$ cat src/rtl/peridot_uart_rxbuf.sv
// PERIDOT host-bridge UART receiver: 2-FF rxd sync, 8N1 deframer, show-ahead byte FIFO.
// Define PERIDOT_UART_RX_PARITY_EN to add a parity bit (8E1/8O1 selected by PARITY_ODD).
module peridot_uart_rxbuf #(
  parameter int CLOCK_FREQUENCY = 100000000,
  parameter int UART_BAUDRATE   = 115200,
  parameter int FIFO_DEPTH_LOG2 = 2,
  parameter int PARITY_ODD      = 0
) (
  input  logic       clk,
  input  logic       reset,
  input  logic       rxd,
  input  logic       out_ready,
  output logic       out_valid,
  output logic [7:0] out_data,
  output logic       overrun,
  output logic       framing_error,
  output logic       parity_error
);

  localparam int DIV = (CLOCK_FREQUENCY + UART_BAUDRATE / 2) / UART_BAUDRATE;
  localparam int CW  = (DIV < 4) ? 2 : $clog2(DIV);
  localparam int AW  = FIFO_DEPTH_LOG2;
  localparam int N   = 1 << FIFO_DEPTH_LOG2;

  localparam logic [CW-1:0] CNT_FULL   = CW'(DIV - 1);
  localparam logic [CW-1:0] CNT_HALF   = CW'(DIV / 2 - 1);
  localparam logic [AW:0]   FULL_COUNT = (AW + 1)'(N);

  localparam logic [2:0] S_WAIT_IDLE = 3'd0;
  localparam logic [2:0] S_IDLE      = 3'd1;
  localparam logic [2:0] S_START     = 3'd2;
  localparam logic [2:0] S_DATA      = 3'd3;
  localparam logic [2:0] S_STOP      = 3'd4;
`ifdef PERIDOT_UART_RX_PARITY_EN
  localparam logic [2:0] S_PARITY    = 3'd5;
`endif

  if (DIV < 4) begin : g_bad_div
    $error("peridot_uart_rxbuf: baud divisor %0d is below 4", DIV);
  end
  if (FIFO_DEPTH_LOG2 < 1 || FIFO_DEPTH_LOG2 > 6) begin : g_bad_depth
    $error("peridot_uart_rxbuf: FIFO_DEPTH_LOG2 %0d outside 1..6", FIFO_DEPTH_LOG2);
  end
  if (PARITY_ODD != 0 && PARITY_ODD != 1) begin : g_bad_parity
    $error("peridot_uart_rxbuf: PARITY_ODD must be 0 or 1");
  end

  logic          rxd_meta;
  logic          rxs;
  logic [2:0]    state;
  logic [CW-1:0] cnt;
  logic [2:0]    bitcnt;
  logic [7:0]    shreg;
  logic          tick;
  logic          stop_tick;
  logic          par_bad;
  logic          push;
  logic          pop;
  logic          full;
  logic          accept;

  logic [7:0]    mem [N];
  logic [AW-1:0] wr_ptr;
  logic [AW-1:0] rd_ptr;
  logic [AW-1:0] rd_next;
  logic [AW:0]   count;

  always_ff @(posedge clk) begin
    if (reset) begin
      rxd_meta <= 1'b1;
      rxs      <= 1'b1;
    end else begin
      rxd_meta <= rxd;
      rxs      <= rxd_meta;
    end
  end

  assign tick      = (cnt == '0);
  assign stop_tick = (state == S_STOP) && tick;

`ifdef PERIDOT_UART_RX_PARITY_EN
  logic par_bit;
  assign par_bad = par_bit ^ (^shreg) ^ PARITY_ODD[0];
`else
  assign par_bad      = 1'b0;
  assign parity_error = 1'b0;
`endif

  always_ff @(posedge clk) begin
    if (reset) begin
      state         <= S_WAIT_IDLE;
      cnt           <= '0;
      bitcnt        <= '0;
      shreg         <= '0;
      framing_error <= 1'b0;
`ifdef PERIDOT_UART_RX_PARITY_EN
      par_bit       <= 1'b0;
      parity_error  <= 1'b0;
`endif
    end else begin
      framing_error <= 1'b0;
`ifdef PERIDOT_UART_RX_PARITY_EN
      parity_error  <= 1'b0;
`endif
      cnt <= cnt - CW'(1);
      case (state)
        S_WAIT_IDLE: if (rxs) state <= S_IDLE;
        S_IDLE: begin
          if (!rxs) begin
            state <= S_START;
            cnt   <= CNT_HALF;
          end
        end
        S_START: begin
          if (tick) begin
            if (!rxs) begin
              state  <= S_DATA;
              cnt    <= CNT_FULL;
              bitcnt <= '0;
            end else begin
              state <= S_IDLE;
            end
          end
        end
        S_DATA: begin
          if (tick) begin
            shreg  <= {rxs, shreg[7:1]};
            cnt    <= CNT_FULL;
            bitcnt <= bitcnt + 3'd1;
            if (bitcnt == 3'd7) begin
`ifdef PERIDOT_UART_RX_PARITY_EN
              state <= S_PARITY;
`else
              state <= S_STOP;
`endif
            end
          end
        end
`ifdef PERIDOT_UART_RX_PARITY_EN
        S_PARITY: begin
          if (tick) begin
            par_bit <= rxs;
            cnt     <= CNT_FULL;
            state   <= S_STOP;
          end
        end
`endif
        S_STOP: begin
          // Leaving at mid-stop lets the next start edge be caught without slip.
          if (tick) begin
            framing_error <= !rxs;
`ifdef PERIDOT_UART_RX_PARITY_EN
            parity_error  <= par_bad;
`endif
            state <= rxs ? S_IDLE : S_WAIT_IDLE;
          end
        end
        default: state <= S_WAIT_IDLE;
      endcase
    end
  end

  assign push      = stop_tick && rxs && !par_bad;
  assign out_valid = (count != '0);
  assign pop       = out_valid && out_ready;
  assign full      = (count == FULL_COUNT);
  assign accept    = push && (!full || pop);
  assign rd_next   = rd_ptr + AW'(1);

  always_ff @(posedge clk) begin
    if (accept) mem[wr_ptr] <= shreg;
  end

  always_ff @(posedge clk) begin
    if (reset) begin
      wr_ptr   <= '0;
      rd_ptr   <= '0;
      count    <= '0;
      out_data <= '0;
      overrun  <= 1'b0;
    end else begin
      overrun <= push && full && !pop;
      if (accept) wr_ptr <= wr_ptr + AW'(1);
      if (pop)    rd_ptr <= rd_next;
      if (accept && !pop)      count <= count + (AW + 1)'(1);
      else if (!accept && pop) count <= count - (AW + 1)'(1);
      // Registered head: bypass the incoming byte when it becomes the new head.
      if (pop) begin
        if (count == (AW + 1)'(1)) begin
          if (accept) out_data <= shreg;
        end else begin
          out_data <= mem[rd_next];
        end
      end else if (count == '0 && accept) begin
        out_data <= shreg;
      end
    end
  end

endmodule

$ cat config.mk
export PLATFORM = asap7
export DESIGN_NAME = peridot_uart_rxbuf
export DESIGN_NICKNAME = d
export VERILOG_FILES = /design/src/rtl/peridot_uart_rxbuf.sv
export SDC_FILE = /design/constraint.sdc
export NUM_CORES = 1
export LEC_CHECK = 0
export BUFFER_PORTS_ARGS = -buffer_cell BUFx4_ASAP7_75t_R
export CAP_MARGIN = 20
export CORE_ASPECT_RATIO = 0.9
export CORE_UTILIZATION = 30
export CORNER = BC
export DETAILED_ROUTE_END_ITERATION = 6
export PLACE_DENSITY = 0.46
export SLEW_MARGIN = 20
export SYNTH_ARGS = -nofsm -noshare
export SYNTH_HDL_FRONTEND = slang
export SYNTH_SLANG_ARGS = --single-unit
$ cat constraint.sdc
# times in ps, capacitances in fF
create_clock -name clk -period 239 [get_ports clk]
set_input_delay 23.9 -clock clk [delete_from_list [all_inputs] [get_ports clk]]
set_output_delay 23.9 -clock clk [all_outputs]
set_load 0.5 [all_outputs]
# After elaboration in Yosys (flattened, before gate mapping)
# Memory sizes are Yosys's and may differ from the RTL's.
# Cells that the tools add are included.
word_totals:
  memories: 1
  register_bits: 43
  output_inout_bits: 12
  rom_bits: 0
  input_bits: 4
  latchBits: 0
  wordCells: 88
  ram_bits: 32
classes:
  reduce_logical: 26
  div: 0
  n_addsub: 6
  order_cmp: 0
  multipliers: 0
  n_eq_ne: 15
  n_shift: 0
  mux: 26
  n_bitwise: 2
mem_list:
  columns: ["name", "words", "word_bits", "rd", "rd_clocked_by_memory_dff", "wr", "line_no", "source"]
  rows:
  - ["mem", 4, 8, 1, 0, 1, "62", "logic [7:0] mem [N];"]
ops:
  columns: ["operator", "n"]
  rows:
  - ["10-bit 2-to-1 mux", 4]
  - ["3-bit 2-to-1 mux", 11]
  - ["8-bit 2-to-1 mux", 4]
  - ["10-bit case mux with 3 select lines", 1]
  - ["3-bit case mux with 5 select lines", 1]
  - ["2-bit inequality test, second input constant", 7]
  - ["10-bit logical NOT", 1]
  - ["10-bit by 1-bit subtractor with 10-bit output, second input constant", 1]
  - ["3-bit equality test, second input constant", 3]
  - ["1-bit logical AND", 9]
  - ["3-bit by 1-bit adder with 3-bit output, second input constant", 2]
  - ["3-bit by 1-bit equality test with 1-bit output, second input constant", 2]
  - ["3-bit by 2-bit equality test with 1-bit output, second input constant", 2]
  - ["3-bit logical NOT", 2]
  - ["3-bit case mux with 2 select lines", 1]
  - ["6-bit AND reduction", 1]
  - ["2-bit nonzero test", 3]
  - ["2-bit by 1-bit adder with 2-bit output, second input constant", 2]
  - ["1-bit logical NOT", 4]
  - ["2-bit AND reduction", 2]
  - ["4-bit AND reduction", 1]
  - ["1-bit 2-to-1 mux", 3]
  - ["3-bit inequality test, second input constant", 1]
  - ["3-bit nonzero test", 1]
  - ["5 further kinds", 6]

# Depth between registers and ports, before layout
# Gate-level depths: netlist of run 1.
logic_depth:
  ltp_word: 8
  depth_mapped: 8
  ltp_nobuf: 5

# Least setup slack after synthesis of run 1
# Ideal clock, no wire load.
synth_timing:
  kind: "register to register"
  startpoint: "reg state[1]"
  endpoint: "mem mem[1][5]"
  stages_incl_launch_ff: 9
  setup_ps: 15.1
  period_less_slack_ps: 213.7
  arrival_time_ps: 198.6
  n_path_buf: 3
  setup_slack_ps: 25.3
  required_time_ps: 223.9
  path_cell_list: "DFFHQNx1 > NAND2x2 > OR4x1 > BUFx6f > OR5x1 > BUFx6f > BUFx6f > NAND2x1 > OA21x2"
synth_between:
  elab_chain_cells: 6
synth_lines:
  columns: ["item", "line_no", "source"]
  rows:
  - ["from (decl)", "50", "logic [2:0] state;"]
  - ["from (signal assigned)", "155", "state <= rxs ? S_IDLE : S_WAIT_IDLE;"]
  - ["3-bit equality test", "79", "assign stop_tick = (state == S_STOP) && tick;"]
  - ["1-bit logical AND", "79", null]
  - ["1-bit logical AND", "163", "assign push = stop_tick && rxs && !par_bad;"]
  - ["1-bit logical AND", "167", "assign accept = push && (!full || pop);"]
  - ["1-bit 2-to-1 mux", "171", "if (accept) mem[wr_ptr] <= shreg;"]
  - ["1-bit 2-to-1 mux (not written as such)", "171", null]
  - ["to (decl)", "62", null]
# No other way between the ends.

# Worst setup path after layout of run 1
layout_timing:
  startpoint: "reg state[1]"
  endpoint: "mem mem[2][0]"
# Same word-level chain as after synthesis.

==> reports/qor.log, run 1 <==
[drt] routed wire length per instance 1.98 um
[timing] Max Freq 4.58 GHz
[worst_setup_path] startpoint class of the critical path register
[logic_synthesis] Post-Synthesis Mean Instance Area 0.130 sq um
[logic_synthesis] share of the yosys chip area belonging to registers 40.2%
[finish] leading cell type in the layout, fill and taps excluded DFFHQNx1
[global_routing] global-route wire length before repair 1680 um
[cts] CTS sink cnt 75
[finish] post-synthesis to final-layout area growth 10.2%
[worst_setup_path] number of cells on the worst reg-to-reg path 5
[logic_synthesis] Yosys cell types 35
[power_and_ir_drop] total power per unit cell area 19000 mW/mm^2
[floorplan] Initial Utilization 30.3%
[timing] clock skew 3.77 ps
[hold_path] worst hold path stage count 3
[finish] fraction of final layout cells sized beyond drive strength 1 37.8%
[worst_setup_path] Worst Path Arrival 256 ps
[timing] final number of hold-violating endpoints 0
[timing] transition time of the tightest slew-check pin 93.5 ps
[worst_setup_path] Critical Path RT 277 ps
[power_and_ir_drop] static power due to leakage 41.8 nW
[logic_synthesis] post-synthesis cell area 54.4 sq um
[logic_synthesis] simple-gate portion of the synthesized area 28.2%
[timing] crit share post-route 91.3%
[timing] Rel. slew slack 70.8%
[worst_setup_path] worst reg-to-reg setup slack 21 ps
[cts] clock root buffer BUFx4
[drt] antenna viol nets, final 0
[worst_setup_path] worst reg2reg endpoint mem[2][0]
[drt] 1st-iter DRT viols 106
[timing] count of pins over their slew limit 0
[drt] total via count after detailed routing 3590
[power_and_ir_drop] Max rail drop VDD 0.00598 V
[cts] depth of the CTS H-tree 3
[job] count of max-cap constraint violations 0
[logic_synthesis] largest family of logic cells by synthesized area simple AND/OR/NAND/NOR gates
[timing] Min Clock Period, post-route 218 ps
[cts] TritonCTS buffer count 9
[logic_synthesis] share of the synthesized area in compound gates (AO/OA/AOI/OAI) 21.7%
[floorplan] Die Height 14.8 um
[placement] final weighted congestion in routability-driven placement 0.525
[placement] Detail Placement HPWL 714 um
[finish] Fill cells 853
[floorplan] Die ar. 239 sq um
[finish] commonest cells after routing, fill and taps aside 75 x DFFHQNx1, 43 x OA21x2, 39 x NAND2x1
[cts] setup bufs post-CTS 0
[global_routing] global router's overall resource usage 5.64%
[global_routing] via count of the first global-routing pass 3287
[drt] total detailed-routing wirelength 1050 um
[logic_synthesis] synthesized flop and latch total 75
[worst_setup_path] Worst Setup Path Type register to register
[logic_synthesis] most common flop cell mapped by yosys DFFHQNx1
[logic_synthesis] adder and majority cell fraction of the synthesized area 0%
[cts] clock latency on the worst-skew pair 49 ps
[logic_synthesis] number of nets produced by synthesis 423
[hold_path] kind of path behind the tightest hold check primary input to register
[logic_synthesis] total number of yosys warnings 1
[hold_path] end point of the worst hold path rxd_meta
[global_routing] sum of overflow across all layers after global routing 0
[timing] RSZ-0062 raised after global routing false
[cts] buffer depth of the longest clock path 2
[drt] first-pass iteration count of the detailed router 4
[hold_path] startpoint of the lowest-slack hold path rxd
[finish] Antenna Cells 0
[worst_setup_path] Max Fanout on Critical Path 14
[drt] count of unresolved DRC violations after routing 0
[logic_synthesis] gate count after technology mapping 419
[floorplan] I/O pin count 16
[worst_setup_path] start of the worst register-to-register path state[1]
[floorplan] die width 16.2 um
[timing] number of endpoints failing setup at the final stage 0
[global_routing] maximum number of pins on one net before global-route repair 30
[placement] quantity of I/O buffers inserted on ports 14
[cts] clock tree from TritonCTS built
[finish] final layout net count 435
[status] outcome finished clean
[logic_synthesis] fraction of registers with async set or reset after synthesis 0%
[floorplan] row cnt 47
[logic_synthesis] post-synthesis share of cell area spent on xor and xnor gates 2.36%
[cts] clock-pin slew on the worst setup and hold paths 20 ps
[drt] DR vias/cell 6.77
[timing] accumulated negative setup slack 0 ps
[worst_setup_path] sort of element at the end of the critical path register
[finish] fraction of the core area covered by cells at the end of the flow 33.4%
[floorplan] core area 180 sq um
[sequential cells by signal (all words and copies together) (netlist names), 2 cells and up]
| signal | count |
|---|---|
| cnt | 10 |
| out_data | 8 |
| rd_ptr | 2 |
| state | 3 |
| shreg | 8 |
| bitcnt | 3 |
| wr_ptr | 2 |
| mem | 32 |
| count | 3 |
[critical path, cell delays in order (launching register included)]
cell      delay (ps)
DFFHQNx1          47
NAND2x2           11
OR4x1             48
OR5x2             64
AND2x2            25
AOI21x1            8
[repair_timing]
item	4_1_cts	5_1_grt
resized for setup	0	0
hold buffers	2	0
endpoints found under the hold margin	3	0
[layer usage]
layer  wire length, um  part of all wire (%)  vias to the layer above  GRT usage (%)
M1                   -                     -                     1472              -
M2                 488                    46                     1988           13.6
M3                 484                    46                      120           10.5
M4                  62                   5.9                       10           1.90
M5                  14                   1.3                        0           1.41
M6                   0                     0                        0              0
M7                   0                     0                        -              0
[through the flow]
step | setup slack, ps | std cells | cell area, sq um | total power, mW | hold WS [ps]
finish | 20.8 | 530 | 60.0 | 1.14 | 5.00
global route | 12.8 | 530 | 60.0 | 1.17 | 1.45
CTS | 22.5 | 530 | 60.0 | 1.15 | 2.79
detailed placement | 23.7 | 512 | 57.0 | 0.695 | 30.9
global placement | 25.7 | 512 | 57.0 | 0.695 | 30.9
floorplan | 25.3 | 419 | 54.4 | 0.677 | 28.5
[worst max-delay path by stage]
stage / startpoint / endpoint / slack (ps)
after detailed placement: state[1] / mem[2][7] / 24
after global placement: cnt[2] / mem[2][7] / 26
after CTS: state[1] / mem[2][0] / 22
after global routing: state[1] / mem[2][0] / 13
final: state[1] / mem[2][0] / 21
after floorplan: state[1] / mem[1][5] / 25
[final cells by class]
cell class	count	area [sq um]	share of cell area, %
well taps	94	2.74	4.57
repair buffers	28	2.62	4.38
flip-flops and latches	75	21.9	36.5
clock buffers	12	2.23	3.72
clock inverters	4	0.569	0.948
tie cells	1	0.0437	0.0729
inverters	33	1.44	2.41
multi-input cells	283	28.4	47.4
[synthesized netlist by cell type (2+ instances only)]
cell	number	area share, %
NAND2x1	39	6.3
NAND2x2	2	0.54
AND4x1	10	1.9
OA21x2	43	8.1
AO22x1	6	1.4
DFFHQNx1	75	40
OR5x1	10	2.1
OA211x2	11	2.4
AND3x1	18	2.9
OR4x1	6	1.1
AND4x2	3	0.64
INVx1	33	2.7
BUFx2	18	2.4
AOI21x1	10	2.1
BUFx3	2	0.32
AO21x1	27	4.3
OR3x1	11	1.8
OAI21x1	12	2.6
AND2x2	38	6.1
BUFx6f	6	1.6
NOR2x1	6	0.96
AND5x1	4	0.86
XNOR2x2	7	2.1
OR2x2	11	1.8
[cells by family after synthesis]
| logic type | Yosys count |
|---|---|
| other | 1 |
| AOI/OAI and AO/OA | 112 |
| and+or+nand+nor | 163 |
| buffers and inverters | 60 |
| DFF | 75 |
| xor gates and xnor gates | 8 |
[where the power goes]
part | internal, mW | switching (mW)
sequential | 0.498 | 0.0184
combinational | 0.0847 | 0.0762
clock | 0.268 | 0.196
total | 0.851 | 0.290
(Power assumes the default switching activity.)
==> inputs of run 2 (changes only) <==
CELL_PAD_IN_SITES_DETAIL_PLACEMENT = 1   (was unset)
CELL_PAD_IN_SITES_GLOBAL_PLACEMENT = 2   (was unset)
CORE_MARGIN = 1.2   (was unset)
PLACE_DENSITY = 0.62   (was 0.46)
==> reports/qor.log, run 2 (synthesized netlist as in run 1, its figures left out) <==
[placement] quantity of I/O buffers inserted on ports 14 [unchanged]
[drt] total detailed-routing wirelength 1120 um [+6.3%]
[worst_setup_path] worst reg2reg endpoint mem[2][0]
[placement] final weighted congestion in routability-driven placement 0.526 [+0.13%]
[drt] first-pass iteration count of the detailed router 2 [-2]
[finish] storage element area 21.9 sq um [unchanged]
[worst_setup_path] Critical Path RT 276 ps [about the same]
[hold_path] kind of path behind the tightest hold check primary input to register
[cts] depth of the CTS H-tree 3 [unchanged]
[global_routing] via count of the first global-routing pass 3420 [+4.0%]
[drt] 1st-iter DRT viols 53 [-50%]
[worst_setup_path] CP startpoint cnt[0]
[timing] Hold WS 5.91 ps [+0.911 ps]
[floorplan] Die ar. 252 sq um [+5.2%]
[cts] clock tree from TritonCTS built
[finish] commonest cells after routing, fill and taps aside 75 x DFFHQNx1, 43 x OA21x2, 39 x NAND2x1
[power_and_ir_drop] total power per unit cell area 18300 mW/mm^2 [-3.8%]
[power_and_ir_drop] Max rail drop VDD 0.00388 V [-35%]
[worst_setup_path] startpoint class of the critical path register
[worst_setup_path] Worst Path Arrival 253 ps [-3 ps]
[timing] Max Freq 4.62 GHz [+0.85%]
[worst_setup_path] worst reg-to-reg setup slack 23 ps [+2 ps]
[floorplan] Die Height 15.2 um [+2.7%]
[global_routing] sum of overflow across all layers after global routing 0 [unchanged]
[placement] Detail Placement HPWL 797 um [+12%]
[power_and_ir_drop] static power due to leakage 41.4 nW [-0.85%]
[worst_setup_path] sort of element at the end of the critical path register
[timing] crit share post-route 90.5% [-0.77 points]
[timing] Min Clock Period, post-route 216 ps [-1.85 ps]
[cts] CTS sink cnt 75 [unchanged]
[worst_setup_path] number of cells on the worst reg-to-reg path 5 [unchanged]
[drt] routed wire length per instance 2.11 um [+6.5%]
[finish] register bank with the most flops mem
[global_routing] maximum number of pins on one net before global-route repair 26 [-13%]
[timing] transition time of the tightest slew-check pin 94.7 ps [+1.13 ps]
[finish] final layout net count 436 [+0.23%]
[floorplan] I/O pin count 16 [unchanged]
[cts] buffer depth of the longest clock path 2 [unchanged]
[cts] setup bufs post-CTS 0 [unchanged]
[global_routing] global-route wire length before repair 1790 um [+6.1%]
[timing] count of pins over their slew limit 0 [unchanged]
[drt] total via count after detailed routing 3611 [+0.58%]
[worst_setup_path] endpoint of the most critical setup path mem[2][0]
[timing] final number of hold-violating endpoints 0 [unchanged]
[timing] Rel. slew slack 70.4% [-0.35 points]
[cts] clock latency on the worst-skew pair 48 ps [about the same]
[cts] post-CTS resize count 0 [unchanged]
[finish] fraction of final layout cells sized beyond drive strength 1 38.0% [+0.14 points]
[drt] DR vias/cell 6.83 [+0.78%]
[finish] leading cell type in the layout, fill and taps excluded DFFHQNx1
[worst_setup_path] start of the worst register-to-register path cnt[0]
[drt] antenna viol nets, final 0 [unchanged]
[finish] Antenna Cells 0 [unchanged]
[finish] Fill cells 978 [+15%]
[timing] accumulated negative setup slack 0 ps [unchanged]
[finish] biggest regs mem: 32 flops, cnt: 10 flops
[worst_setup_path] Worst Setup Path Type register to register
[drt] count of unresolved DRC violations after routing 0 [unchanged]
[status] outcome finished clean
[global_routing] global router's overall resource usage 5.54% [-0.098 points]
[finish] total area of multi-input combinational cells 28.4 sq um [unchanged]
[finish] post-synthesis to final-layout area growth 9.22%
[job] count of max-cap constraint violations 0 [unchanged]
[cts] clock root buffer BUFx4
[timing] RSZ-0062 raised after global routing false
[finish] fraction of the core area covered by cells at the end of the flow 33.8% [+0.43 points]
[floorplan] row cnt 46 [-2.1%]
[floorplan] die width 16.6 um [+2.5%]
[cts] clock-pin slew on the worst setup and hold paths 18 ps [-2 ps]
[floorplan] core area 176 sq um [-2.1%]
[worst_setup_path] Max Fanout on Critical Path 14 [unchanged]
[finish] max FFs per register 32 [unchanged]
[timing] clock skew 2.95 ps [-0.824 ps]
[floorplan] Initial Utilization 31.0% [+0.66 points]
[cts] TritonCTS buffer count 9 [unchanged]
[timing] number of endpoints failing setup at the final stage 0 [unchanged]
==> run 2: cell count changes in the layout (fill, tap and decap cells not counted), sizes merged <==
cell     change
CKINVDC      -1
BUF          +4
INV          -2
==> run 2: final cells by class <==
type	count	area share, %
multi-input combinational	283	47.9
sequential	75	36.8
timing repair buffer	29	4.56
tap	92	4.51
clock inverter	1	0.123
clock buffer	15	3.65
inverter	33	2.43
tie	1	0.0736
==> run 2: critical path, stage by stage, from the launching register on <==
cell and delay [ps]:
DFFHQNx1 50, AND4x2 40, NAND2x2 17, OR5x2 61
AND2x2 25, AOI21x1 8
==> run 2: power breakdown <==
group	total [mW]	leakage, nW	internal [mW]	switching [mW]
combinational	0.162	27.5	0.0851	0.0770
clock	0.408	1.91	0.233	0.174
sequential	0.518	12.0	0.499	0.0190
total	1.09	41.4	0.818	0.270
==> run 2: per-layer routing <==
metal / GRT usage [%] / vias up / wire length (um)
M1: - / 1474 / -
M2: 13.8 / 2039 / 552
M3: 10.2 / 77 / 507
M4: 1.30 / 21 / 36
M5: 1.73 / 0 / 20
M6: 0 / 0 / 0
M7: 0 / - / 0
==> run 2: timing repair <==
action	CTS	global route
endpoints found under the hold margin	2	0
endpoints found under the setup margin	0	0
hold buffers	2	0
==> run 2: worst min path at each step <==
| stage | to | slack (ps) | depth (start not counted) | from |
|---|---|---|---|---|
| 2_1_floorplan | rxd_meta | 28 | 1 | rxd |
| 3_3_place_gp | rxs | 31 | 1 | rxd_meta |
| 3_5_place_dp | rxs | 31 | 1 | rxd_meta |
| 4_1_cts | rxd_meta | 4 | 3 | rxd |
| 5_1_grt | rxd_meta | 3 | 3 | rxd |
| 6_report | rxd_meta | 6 | 3 | rxd |
==> run 2: metrics by stage <==
step	cells	power, mW	setup slack (ps)	area [sq um]
finish	529	1.09	22.7	59.4
detailed placement	511	0.697	23.9	57.1
global placement	511	0.697	26.0	57.1
global route	529	1.12	14.5	59.4
floorplan	419	0.677	25.3	54.4
CTS	529	1.09	22.2	59.4
